$ cat config.mk
export PLATFORM = ihp-sg13g2
export DESIGN_NAME = hazard_detection_unit
export DESIGN_NICKNAME = d
export VERILOG_FILES = /design/src/rtl/hazard_detection_unit.sv
export SDC_FILE = /design/constraint.sdc
export NUM_CORES = 1
export LEC_CHECK = 0
export BUFFER_PORTS_ARGS = -buffer_cell sg13g2_buf_2
export CAP_MARGIN = 20
export CELL_PAD_IN_SITES_DETAIL_PLACEMENT = 2
export CELL_PAD_IN_SITES_GLOBAL_PLACEMENT = 2
export CORE_MARGIN = 20
export CORE_UTILIZATION = 39
export DETAILED_ROUTE_END_ITERATION = 10
export GPL_ROUTABILITY_DRIVEN = 0
export GPL_TIMING_DRIVEN = 0
export PLACE_DENSITY = 0.95
export SLEW_MARGIN = 20
export SYNTH_ARGS = -nofsm -noshare
export SYNTH_HDL_FRONTEND = slang
export SYNTH_SLANG_ARGS = --single-unit
$ cat constraint.sdc
create_clock -name clk -period 3.25 [get_ports clk]
set_clock_uncertainty 0.05 [all_clocks]
set_input_delay 0.1625 -clock clk [delete_from_list [all_inputs] [get_ports clk]]
set_output_delay 0.1625 -clock clk [all_outputs]
set_load 0.01 [all_outputs]
$ cat src/rtl/hazard_detection_unit.sv
// Load-use stall and taken-branch flush controller for the 5-stage pipeline.
// Control outputs are combinational; stall/flush event counters are registered.
module hazard_detection_unit #(
    parameter int unsigned LOAD_STALL_CYCLES = 1,
    parameter int unsigned CNT_W             = 32
) (
    input  logic             clk,
    input  logic             reset,
    input  logic [4:0]       ID_Rs1,
    input  logic [4:0]       ID_Rs2,
    input  logic             ID_UsesRs1,
    input  logic             ID_UsesRs2,
    input  logic [4:0]       EX_Rd,
    input  logic             EX_MemRead,
    input  logic             EX_BranchTaken,
    output logic             PC_Write,
    output logic             IFID_Write,
    output logic             IDEX_Bubble,
    output logic             IFID_Flush,
    output logic             IDEX_Flush,
    output logic             Stall_Active,
    output logic [CNT_W-1:0] Stall_Count,
    output logic [CNT_W-1:0] Flush_Count
);

    typedef enum logic {StRun, StStall} state_t;

    // Bubbles still owed after the hazard cycle itself.
    localparam logic [3:0] StallRem = 4'(LOAD_STALL_CYCLES - 1);

    state_t           r_state;
    state_t           w_state_d;
    logic [3:0]       r_rem;
    logic [3:0]       w_rem_d;
    logic [CNT_W-1:0] r_stall_cnt;
    logic [CNT_W-1:0] r_flush_cnt;
    logic             w_hz;
    logic             w_stall_inc;
    logic             w_flush_inc;

    assign w_hz = EX_MemRead && (EX_Rd != 5'd0) &&
                  ((ID_UsesRs1 && (ID_Rs1 == EX_Rd)) || (ID_UsesRs2 && (ID_Rs2 == EX_Rd)));

    always_comb begin
        PC_Write     = 1'b1;
        IFID_Write   = 1'b1;
        IDEX_Bubble  = 1'b0;
        IFID_Flush   = 1'b0;
        IDEX_Flush   = 1'b0;
        Stall_Active = 1'b0;
        w_state_d    = r_state;
        w_rem_d      = r_rem;
        w_stall_inc  = 1'b0;
        w_flush_inc  = 1'b0;

        if (reset) begin
            PC_Write    = 1'b0;
            IFID_Write  = 1'b0;
            IDEX_Bubble = 1'b1;
        end else begin
            case (r_state)
                StRun: begin
                    if (EX_BranchTaken) begin
                        // The ID instruction is squashed, so a coincident hazard is moot.
                        IFID_Flush  = 1'b1;
                        IDEX_Flush  = 1'b1;
                        w_flush_inc = 1'b1;
                    end else if (w_hz) begin
                        PC_Write     = 1'b0;
                        IFID_Write   = 1'b0;
                        IDEX_Bubble  = 1'b1;
                        Stall_Active = 1'b1;
                        w_stall_inc  = 1'b1;
                        if (LOAD_STALL_CYCLES > 1) begin
                            w_state_d = StStall;
                            w_rem_d   = StallRem;
                        end
                    end
                end
                StStall: begin
                    if (EX_BranchTaken) begin
                        IFID_Flush  = 1'b1;
                        IDEX_Flush  = 1'b1;
                        w_flush_inc = 1'b1;
                        w_state_d   = StRun;
                        w_rem_d     = 4'd0;
                    end else begin
                        PC_Write     = 1'b0;
                        IFID_Write   = 1'b0;
                        IDEX_Bubble  = 1'b1;
                        Stall_Active = 1'b1;
                        w_stall_inc  = 1'b1;
                        w_rem_d      = r_rem - 4'd1;
                        if (r_rem <= 4'd1) begin
                            w_state_d = StRun;
                            w_rem_d   = 4'd0;
                        end
                    end
                end
            endcase
        end
    end

    always_ff @(posedge clk or posedge reset) begin
        if (reset) begin
            r_state     <= StRun;
            r_rem       <= 4'd0;
            r_stall_cnt <= '0;
            r_flush_cnt <= '0;
        end else begin
            r_state <= w_state_d;
            r_rem   <= w_rem_d;
            if (w_stall_inc) r_stall_cnt <= r_stall_cnt + CNT_W'(1);
            if (w_flush_inc) r_flush_cnt <= r_flush_cnt + CNT_W'(1);
        end
    end

    assign Stall_Count = r_stall_cnt;
    assign Flush_Count = r_flush_cnt;

endmodule
==> results of run 1 <==
-- worst register-to-register path, stage delays in order, from the launching register on --
cell      delay, ps
dfrbpq_1        260
nand4_1         210
nor3_2          140
buf_1           200
and3_2          220
buf_2           100
buf_1           170
nand4_1         160
xnor2_1         130
-- where the power goes --
| group | switching [uW] | internal, uW | total (uW) |
|---|---|---|---|
| clock network | 244 | 381 | 626 |
| registers | 27.2 | 1190 | 1220 |
| logic | 58.3 | 52.4 | 111 |
| total | 330 | 1620 | 1950 |
-- cells by family after synthesis --
logic type,count (synthesis),share of synthesized area
compound gates,12,0.0196
xor+xnor,74,0.184
flops,69,0.580
simple gates,114,0.191
buf+inv,21,0.0252
-- placed cells by master, fill, tap and decap left out, drive strengths merged, types with 11 or more instances in the layout --
cell | synthesis | final
dfrbpq | 69 | 69
xor2 | 20 | 20
buf | 9 | 135
nand2 | 22 | 22
nor2 | 11 | 11
inv | 12 | 23
nand4 | 15 | 15
and2 | 14 | 14
nand3 | 21 | 21
xnor2 | 54 | 54
-- layer usage --
| layer | up-vias | GRT usage | wire length (microns) |
|---|---|---|---|
| Metal5 | - | 0 | 0 |
| Metal1 | 1307 | - | - |
| Metal3 | 18 | 0.109 | 5820 |
| Metal2 | 1194 | 0.191 | 7710 |
| Metal4 | 0 | 0 | 88 |
-- registers in the layout, summed over array words and instances, names as in the netlist --
signal       cells
Flush_Count     32
Stall_Count     32
r_rem            4
r_state          1
-- metrics by stage --
step / hold WS (ps) / instance area, sq um / power [uW] / instances
after floorplan: 218 / 5830 / 1280 / 290
after global placement: 219 / 6650 / 1330 / 380
after detailed placement: 228 / 6790 / 1340 / 399
after CTS: 9.02 / 7240 / 1970 / 427
after global routing: 6.95 / 7240 / 2020 / 427
final: 13.7 / 7240 / 1950 / 427
-- path summary, 6_finish.rpt --
kind                       cells after the start  slack, ps                          end                        start
setup reg to reg                               8       1480  Stall_Count[24]$_DFFE_PP0P_   Stall_Count[0]$_DFFE_PP0P_
hold / removal                                 3         10   Flush_Count[0]$_DFFE_PP0P_                        reset
setup / recovery                              11       1300                 Stall_Active                        reset
max in group asynchronous                      5       2440  Stall_Count[11]$_DFFE_PP0P_                        reset
min in group asynchronous                      3        150  Stall_Count[31]$_DFFE_PP0P_                        reset
hold reg to reg                                1        230  Flush_Count[31]$_DFFE_PP0P_  Flush_Count[31]$_DFFE_PP0P_
-- layout make-up --
class | instances | area [sq um] | share of cell area
Buffer | 9 | 81.6 | 0.0113
Clock inverter | 11 | 59.9 | 0.00827
Timing Repair Buffer | 109 | 954 | 0.132
Multi-Input combinational cell | 200 | 2300 | 0.318
Sequential cell | 69 | 3380 | 0.467
Clock buffer | 17 | 392 | 0.0541
Inverter | 12 | 65.3 | 0.00902
==> run metrics, run 1 <==
Max-slew headroom 0.901; CTS root buf buf_4; ys flop type dfrbpq_1; number of max-cap violations 0; Max Slew Vio Count 0; Crit path required time 3040 ps; Netlist Area Pre-Place 0.00583 sq mm; Yosys cell types 27; Post-CTS Setup Inserts 0; initial antenna violation count 0; CP Max Fanout 8; top cells by count, synth 69 x dfrbpq_1, 54 x xnor2_1, 21 x nand2_1, 21 x nand3_1, 20 x xor2_1; DR vias/cell 5.90; die area 0.0263 sq mm; Syn-to-layout area delta 24.1%; CP top delay family buffers and inverters; Synth Net Count 311; ant diodes 0; all-layer global routing usage 0.0725; fmax 514 MHz; Worst Path Buf+Inv 9; H-tree depth 4; Tmin final approximately 1900 ps; Util after Layout 0.507; Taps Inserted 0; Critical Path Most Common Cell buf_1; max-fanout violation count 1; Clock transition at path regs 30 ps; CORE AREA between 0.01 and 0.015 sq mm; count leader, synth dfrbpq_1; Final ANT Viol Nets 0; Avg Cell Area, Syn about 20 sq um; fraction of the cycle the final worst path needs 0.599; Port Buffers 90; IO Pins just over 90; Num CTS Buffers 17; CP Launch Type input port; Slew @ Worst Pin approximately 250 ps; fill cell count 886; Syn Inst Count 290; vias in the first global route 2820; hpwl dp 10600 microns; wire length per cell 31.9 microns; Total Nets Final between 400 and 500; critical path class in2out; site row count 31; Worst Setup End Kind output pin; dominant cells by area after synthesis dfrbpq_1 58%, xnor2_1 13%, xor2_1 5.0%; worst path cell trace buf_2 > inv_1 > buf_1 > buf_1 > buf_1 > nand3_1 > o21ai_1 > buf_1 > buf_2 > buf_1 > buf_2; DRC 0; largest net degree at the start of global routing 17; Setup Slack @ Placement 1120 ps; post-synthesis sequential area ratio 0.580; Die Wd between 150 and 200 microns; final setup violation count 0; total gr overflow 0; Setup TNS 0 ps; CTS tree done; RSZ-0062 raised after global routing false; DRT Pass-1 Iters 4; Slowest cell on crit path buf_1; Clock Sink Count 69; first-pass GRT wire length 21000 microns; Hold Vio Cnt, Final 0; leakage roughly 0.47 uW; power per cell area 270 mW/mm^2; status finished with violations; area leader, netlist dfrbpq_1; Max clock buf depth 2; Starting Density 0.408; Routed Wire Length roughly 14000 microns; share of cells above drive strength 1 0.274; hold_buf cts 0; post-CTS sizing 0; failing checks fanout limit; YS warnings 1; area share of the largest cell type after synthesis 0.580; Worst-Skew Late Latency 340 ps; slack of the critical path 1300 ps; maximum vdd ir drop 5.36 mV; Max stage delay on crit path ~220 ps; FF+latch count, synth 69; initial drt markers 100; Hold Crit Class in2reg; total number of vias 2519; Die Height 162 microns; crit path DAT 1730 ps
Power figures use the tool's default switching activity.
==> run 2: changes to the inputs <==
ABC_AREA = 1   (was default)
CORE_UTILIZATION = 32   (was 39)
PLACE_DENSITY = 0.86   (was 0.95)
clock period = 1.7 ns   (was 3.25 ns; I/O delays follow)
==> run 2 against run 1 <==
  * The flow finishes with violations (fanout limit, setup timing)
  * Wire length grew 15%
  * Synthesized cell count rose by 15%
  * Cell count increased by 27%
  * Critical endpoint is now Stall_Count[29]$_DFFE_PP0P_
  * Largest power group unchanged
==> run metrics, run 2 <==
switching share of power 0.197 (was 0.169); area share of the largest cell type after synthesis 0.571 (was 0.580); total gr overflow 0 (unchanged); Synth Net Count 355 (was 311); Slew @ Worst Pin 243 ps (was 248 ps); H-tree depth 4 (unchanged); Fin Hold WS 72.3 ps (was 13.7 ps); Net Sw Power 804 uW (was 330 uW); leakage 0.649 uW (was 0.473 uW); Seq pwr share 0.591 (was 0.623); Starting Density 0.330 (was 0.408); FF+latch count, synth 69 (unchanged); share of cells above drive strength 1 0.320 (was 0.274); fmax 527 MHz; failing checks fanout limit, setup timing (was fanout limit); power per cell area 508 mW/mm^2 (was 270 mW/mm^2); post-synthesis sequential area ratio 0.571 (was 0.580); slack of the critical path -197 ps (was 1300 ps); Comb pwr share 0.099 (was 0.057); CORE AREA 0.0179 sq mm (was 0.0143 sq mm); Final ANT Viol Nets 0 (unchanged); hpwl dp 10400 microns (was 10600 microns); final setup violation count 17 (was 0); Crit path required time 1860 ps (was 3040 ps); Hold Vio Cnt, Final 0 (unchanged); Num CTS Buffers 17 (unchanged); critical path class reg2reg (was in2out); initial antenna violation count 0 (unchanged); Syn-to-layout area delta 35.8% (was 24.1%); crit path DAT 2060 ps (was 1730 ps); CP Launch Type flop (was input port); DRC 0 (unchanged); top cells by count, synth 69 x dfrbpq_1, 43 x nand2_1, 41 x inv_1 (was 69 x dfrbpq_1, 54 x xnor2_1, 21 x nand2_1, 21 x nand3_1, 20 x xor2_1); first-pass GRT wire length 24800 microns (was 21000 microns); Clock transition at path regs 40 ps (was 30 ps); ys flop type dfrbpq_1 (unchanged); CTS root buf buf_4 (unchanged); Yosys cell types 23 (was 27); Die Height 176 microns (was 162 microns); Worst Setup End Kind flop (was output pin); Setup Slack @ Placement -406 ps (was 1120 ps); Syn Inst Count 334 (was 290); initial drt markers 93 (was 100); Hold Crit Class in2reg (unchanged); Total Nets Final 549 (was 439); Taps Inserted 0 (unchanged); Cells after DPL 441 (was 399); Routed Wire Length 15700 microns (was 13600 microns); Max Slew Vio Count 0 (unchanged); RSZ-0062 raised after global routing true (was false); number of max-cap violations 0 (unchanged); Int Pwr 3280 uW (was 1620 uW); CP Max Fanout 4 (was 8); Port Buffers 90 (unchanged); largest net degree at the start of global routing 17 (unchanged); total number of vias 2865 (was 2519); post-layout instance area 0.00804 sq mm (was 0.00724 sq mm); Tmin final between 1500 and 2000 ps; dominant cells by area after synthesis dfrbpq_1 57%, xnor2_1 9.8%, nand2_1 5.3% (was dfrbpq_1 58%, xnor2_1 13%, xor2_1 5.0%); max-fanout violation count 1 (unchanged); Max clock buf depth 2 (unchanged); maximum vdd ir drop 6.00 mV (was 5.36 mV); dpl cell area 0.00689 sq mm (was 0.00679 sq mm); fraction of the cycle the final worst path needs 1.12; all-layer global routing usage 0.0722 (was 0.0725); reg2reg setup slack -200 ps (was 1480 ps); most common cell after layout, fill and taps aside buf_2 (unchanged); clock network power share 0.310 (was 0.320); ant diodes 0 (unchanged); DRT Pass-1 Iters 6 (was 4); status finished with violations (unchanged); Netlist Area Pre-Place 0.00592 sq mm (was 0.00583 sq mm); Util after Layout 0.449 (was 0.507); DR vias/cell 5.30 (was 5.90); Die Wd 176 microns (was 162 microns); IO Pins 91 (unchanged); site row count 35 (was 31); Clock Sink Count 69 (unchanged); die area 0.0310 sq mm (was 0.0263 sq mm); YS warnings 1 (unchanged); most frequent cells in the layout 102 x buf_2, 77 x buf_1, 60 x dfrbpq_1 (was 95 x buf_2, 69 x dfrbpq_1, 54 x xnor2_1); count leader, synth dfrbpq_1 (unchanged); Max-slew headroom 0.903 (was 0.901); area leader, netlist dfrbpq_1 (unchanged); Worst-Skew Late Latency 340 ps (about the same); Avg Cell Area, Syn 17.7 sq um (was 20.1 sq um); CTS tree done (unchanged); post-route insts no fill 541 (was 427); vias in the first global route 3268 (was 2820); wire length per cell 29.0 microns (was 31.9 microns)
[run 2: changes by cell type after synthesis, sizes merged, moves of 4 or more]
cell	previous run	this run
nor4	4	0
nor2	11	33
xnor2	54	40
nand2	22	46
nor2b	2	12
inv	12	41
a21oi	0	8
and2	14	1
and4	10	0
nand4	15	9
nand3	21	17
nor3	5	14
[run 2: final timing paths]
| check | to | start | depth (start not counted) |
|---|---|---|---|
| hold / removal | Flush_Count[19]$_DFFE_PP0P_ | reset | 5 |
| max in group asynchronous | Stall_Count[22]$_DFFE_PP0P_ | reset | 6 |
| setup reg to reg | Stall_Count[29]$_DFFE_PP0P_ | Stall_Count[0]$_DFFE_PP0P_ | 17 |
| hold reg to reg | Flush_Count[15]$_DFFE_PP0P_ | Flush_Count[15]$_DFFE_PP0P_ | 1 |
| setup / recovery | Stall_Count[29]$_DFFE_PP0P_ | Stall_Count[0]$_DFFE_PP0P_ | 17 |
| min in group asynchronous | Flush_Count[31]$_DFFE_PP0P_ | reset | 4 |
[run 2: power by group through the flow]
stage	logic, uW	clock network [uW]	registers, uW
floorplan	139	0	2450
global placement	297	0	2440
detailed placement	319	0	2450
CTS	384	1280	2400
global route	445	1370	2420
finish	405	1270	2410
[run 2: routing by layer]
layer,up-vias,global-route usage,wire [microns],share of wire
Metal1,1524,-,-,-
Metal2,1317,0.202,9530,0.61
Metal3,24,0.0990,5970,0.38
Metal4,0,0.000587,183,0.012
Metal5,-,0,0,0
[run 2: repair_timing]
action | CTS | global route
endpoints found under the setup margin | 21 | 32
hold buffers | 2 | 0
resized for setup | 13 | 28
setup buffers | 76 | 15
hold endpoints to repair | 4 | 0
pin swaps | 24 | 27
[run 2: layout make-up]
type	instances	area, sq um
repair buffers	175	1520
flip-flops and latches	69	3400
plain buffers	6	45.4
inverters	41	229
fillers	1189	9870
multi-input cells	218	2370
clock inverters	11	59.9
clock buffers	21	421
[run 2: per-stage QoR]
step | power [uW] | setup TNS [ps]
after floorplan | 2590 | -290
after global placement | 2740 | -9310
after detailed placement | 2770 | -6300
after CTS | 4070 | -1790
after global routing | 4240 | -5480
final | 4080 | -1900
[run 2: cell families (layout without fill, tap and decap cells)]
family                    count (synthesis)  count (layout)  synth area share
and+or+nand+nor                         139             139             0.207
DFF                                      69              69             0.571
xor gates and xnor gates                 58              58             0.142
buffers and inverters                    47             254            0.0451
AOI/OAI and AO/OA                        21              21            0.0343
[run 2: critical path: stages, from the launching register on]
cell	delay [ps]
dfrbpq_2	200
nand2_2	50
inv_2	40
nand2_2	60
nor2b_2	80
nand3_1	130
nor2_2	110
nand2_2	70
nor2_2	70
nand3_1	130
nor3_2	110
nand3_1	130
nor2_2	100
nand3_1	100
buf_4	110
nor2_2	90
nand2_1	70
a21oi_1	70
==> run 3: changes to the inputs <==
--- a/config.mk
+++ b/config.mk
@@ -17,3 +17,3 @@
 export GPL_TIMING_DRIVEN = 0
-export PLACE_DENSITY = 0.86
+export PLACE_DENSITY = 0.88
 export SLEW_MARGIN = 20
==> constraint.sdc (replaced) <==
create_clock -name clk -period 1.7 [get_ports clk]
set_clock_uncertainty 0.05 [all_clocks]
set_input_delay 0.17 -clock clk [delete_from_list [all_inputs] [get_ports clk]]
set_output_delay 0.17 -clock clk [all_outputs]
set_load 0.01 [all_outputs]
==> run 3 against run 2 <==
  * The run still ends with fanout limit, setup timing unresolved
  * Cell count decreased by 3.9%
  * First-iteration DRC count is 12% lower
  * Sequential power hardly changed
  * Critical path type unchanged
  * Critical endpoint is now Stall_Count[31]$_DFFE_PP0P_
  * Largest power group unchanged
==> run metrics, run 3 (synthesized netlist as in run 2, its figures left out) <==
status finished with violations (unchanged); failing checks fanout limit, setup timing (unchanged); register area 0.00340 sq mm (unchanged); Comb pwr share 0.095 (was 0.099); clock network power share 0.309 (was 0.310); number of max-cap violations 0 (unchanged); Crit path required time 1870 ps (was 1860 ps); fraction of the cycle the final worst path needs 1.07 (was 1.12); Final ANT Viol Nets 0 (unchanged); die area 0.0310 sq mm (unchanged); Max clock buf depth 2 (unchanged); power per cell area 514 mW/mm^2 (was 508 mW/mm^2); slack of the critical path -122 ps (was -197 ps); Die Wd 176 microns (unchanged); Setup Slack @ Placement -472 ps (was -406 ps); post-route insts no fill 520 (was 541); crit path DAT 1990 ps (was 2060 ps); Syn-to-layout area delta 33.1% (was 35.8%); CTS tree done (unchanged); DRT Pass-1 Iters 4 (was 6); hpwl dp 10300 microns (was 10400 microns); Max-slew headroom 0.904 (was 0.903); Num CTS Buffers 17 (unchanged); Slowest cell on crit path dfrbpq_2 (unchanged); initial antenna violation count 0 (unchanged); DR vias/cell 5.38 (was 5.30); CP Launch Type flop (unchanged); Net Sw Power 770 uW (was 804 uW); CP top delay family simple AND/OR/NAND/NOR gates (unchanged); leakage 0.663 uW (was 0.649 uW); switching share of power 0.191 (was 0.197); fill cell count 1162 (was 1189); Metal2 WL 8600 microns (was 9530 microns); Tmin final 1820 ps (was 1900 ps); Cells after DPL 441 (unchanged); DRC 0 (unchanged); first-pass GRT wire length 22200 microns (was 24800 microns); most frequent cells in the layout 100 x buf_2, 60 x dfrbpq_1, 59 x buf_1 (was 102 x buf_2, 77 x buf_1, 60 x dfrbpq_1); Die Height 176 microns (unchanged); total number of vias 2797 (was 2865); hold_buf cts 0 (was 2); Worst Path Buf+Inv 2 (unchanged); Taps Inserted 0 (unchanged); CORE AREA 0.0179 sq mm (unchanged); Clock Sink Count 69 (unchanged); Fin Hold WS 26.7 ps (was 72.3 ps); worst path cell trace nand2_2 > inv_2 > nand2_2 > nor2b_2 > nand3_1 > nor2_2 > nand2_2 > nor2_2 > nand3_1 > nor3_2 > nand3_1 > nor2_2 > nand3_1 > buf_4 > nor2_2 > nand2_1 > nand2_1 > nand2_1 (was nand2_2 > inv_2 > nand2_2 > nor2b_2 > nand3_1 > nor2_2 > nand2_2 > nor2_2 > nand3_1 > nor3_2 > nand3_1 > nor2_2 > nand3_1 > buf_4 > nor2_2 > nand2_1 > a21oi_1); Max stage delay on crit path 190 ps (was 200 ps); max-fanout violation count 1 (unchanged); Worst Setup End Kind flop (unchanged); Starting Density 0.330 (unchanged); total gr overflow 0 (unchanged); Port Buffers 90 (unchanged); IO Pins 91 (unchanged); final setup violation count 14 (was 17); ant diodes 0 (unchanged); Routed Wire Length 14400 microns (was 15700 microns); CTS root buf buf_4 (unchanged); all-layer global routing usage 0.0642 (was 0.0722); fmax 549 MHz (was 527 MHz); share of cells above drive strength 1 0.331 (was 0.320); routed wl Metal3 5760 microns (was 5970 microns); largest net degree at the start of global routing 17 (unchanged); Setup TNS -1090 ps (was -1900 ps); H-tree depth 4 (unchanged); most common cell after layout, fill and taps aside buf_2 (unchanged); Hold Crit Class in2reg (unchanged); Metal4 Wirelength 64 microns (was 183 microns); Max Slew Vio Count 0 (unchanged); multi-input logic area 0.00236 sq mm (was 0.00237 sq mm); critical path class reg2reg (unchanged); Pwr Total 4040 uW (was 4080 uW); initial drt markers 82 (was 93); Clock transition at path regs 30 ps (was 40 ps); Total Nets Final 528 (was 549); Seq pwr share 0.596 (was 0.591); maximum vdd ir drop 10.5 mV (was 6.00 mV); Worst-Skew Late Latency 340 ps (about the same); CP Max Fanout 4 (unchanged); RSZ-0062 raised after global routing true (unchanged); wire length per cell 27.7 microns (was 29.0 microns); Hold Vio Cnt, Final 0 (unchanged); site row count 35 (unchanged); Int Pwr 3270 uW (was 3280 uW); vias in the first global route 3142 (was 3268); Slew @ Worst Pin 240 ps (was 243 ps)
-- run 3: cell count changes in the layout (fill, tap and decap cells not counted), moves of 2 or more --
cell	delta
nand2_2	-2
nand2_1	+2
buf_2	-2
inv_1	-3
nor2_2	-2
nor2_1	+2
buf_1	-18
inv_2	+2
dlygate4sd3_1	-2
-- run 3: final cells by class --
cell class | count | area share
clock inverter | 11 | 0.00761
inverter | 41 | 0.0302
buffer | 5 | 0.00484
timing repair buffer | 155 | 0.173
multi-input combinational | 218 | 0.300
sequential | 69 | 0.431
clock buffer | 21 | 0.0535
-- run 3: power groups by stage --
stage          clock, uW  sequential, uW  combinational [uW]
2_1_floorplan          0            2450                 139
3_3_place_gp           0            2440                 298
3_5_place_dp           0            2450                 318
4_1_cts             1280            2410                 367
5_1_grt             1360            2420                 429
6_report            1250            2410                 383
-- run 3: path summary, 6_finish.rpt --
kind,start,endpoint,slack [ps],cells past startpoint
worst min-delay path,EX_BranchTaken,r_state$_DFFE_PP0N_,30,4
max in group asynchronous,reset,Flush_Count[23]$_DFFE_PP0P_,690,6
worst max register to register,Stall_Count[1]$_DFFE_PP0P_,Stall_Count[31]$_DFFE_PP0P_,-120,18
worst max-delay path,Stall_Count[1]$_DFFE_PP0P_,Stall_Count[31]$_DFFE_PP0P_,-120,18
worst min register to register,r_rem[3]$_DFFE_PP0P_,r_rem[3]$_DFFE_PP0P_,220,2
min in group asynchronous,reset,Stall_Count[12]$_DFFE_PP0P_,290,4
-- run 3: through the flow --
step / cell area [sq um] / utilization
4_1_cts: 7730 / 0.432
3_3_place_gp: 6770 / 0.378
2_1_floorplan: 5950 / -
6_report: 7870 / 0.440
3_5_place_dp: 6890 / 0.385
5_1_grt: 7870 / 0.440
-- run 3: repair_timing --
item,CTS,global route
setup buffers,41,16
setup endpoints to repair,24,28
resized for setup,18,22
pin swaps,26,23
-- run 3: tightest hold or removal path, delay by kind of cell --
kind            cells  cell delay, ps
simple gates        1              60
compound gates      2              80
buf+inv             1              60
-- run 3: routing by layer --
layer   GRT usage  part of all wire  vias up
Metal5          0                 0        -
Metal4          0            0.0044        0
Metal3     0.0942              0.40       10
Metal2      0.172              0.60     1306
Metal1          -                 -     1481
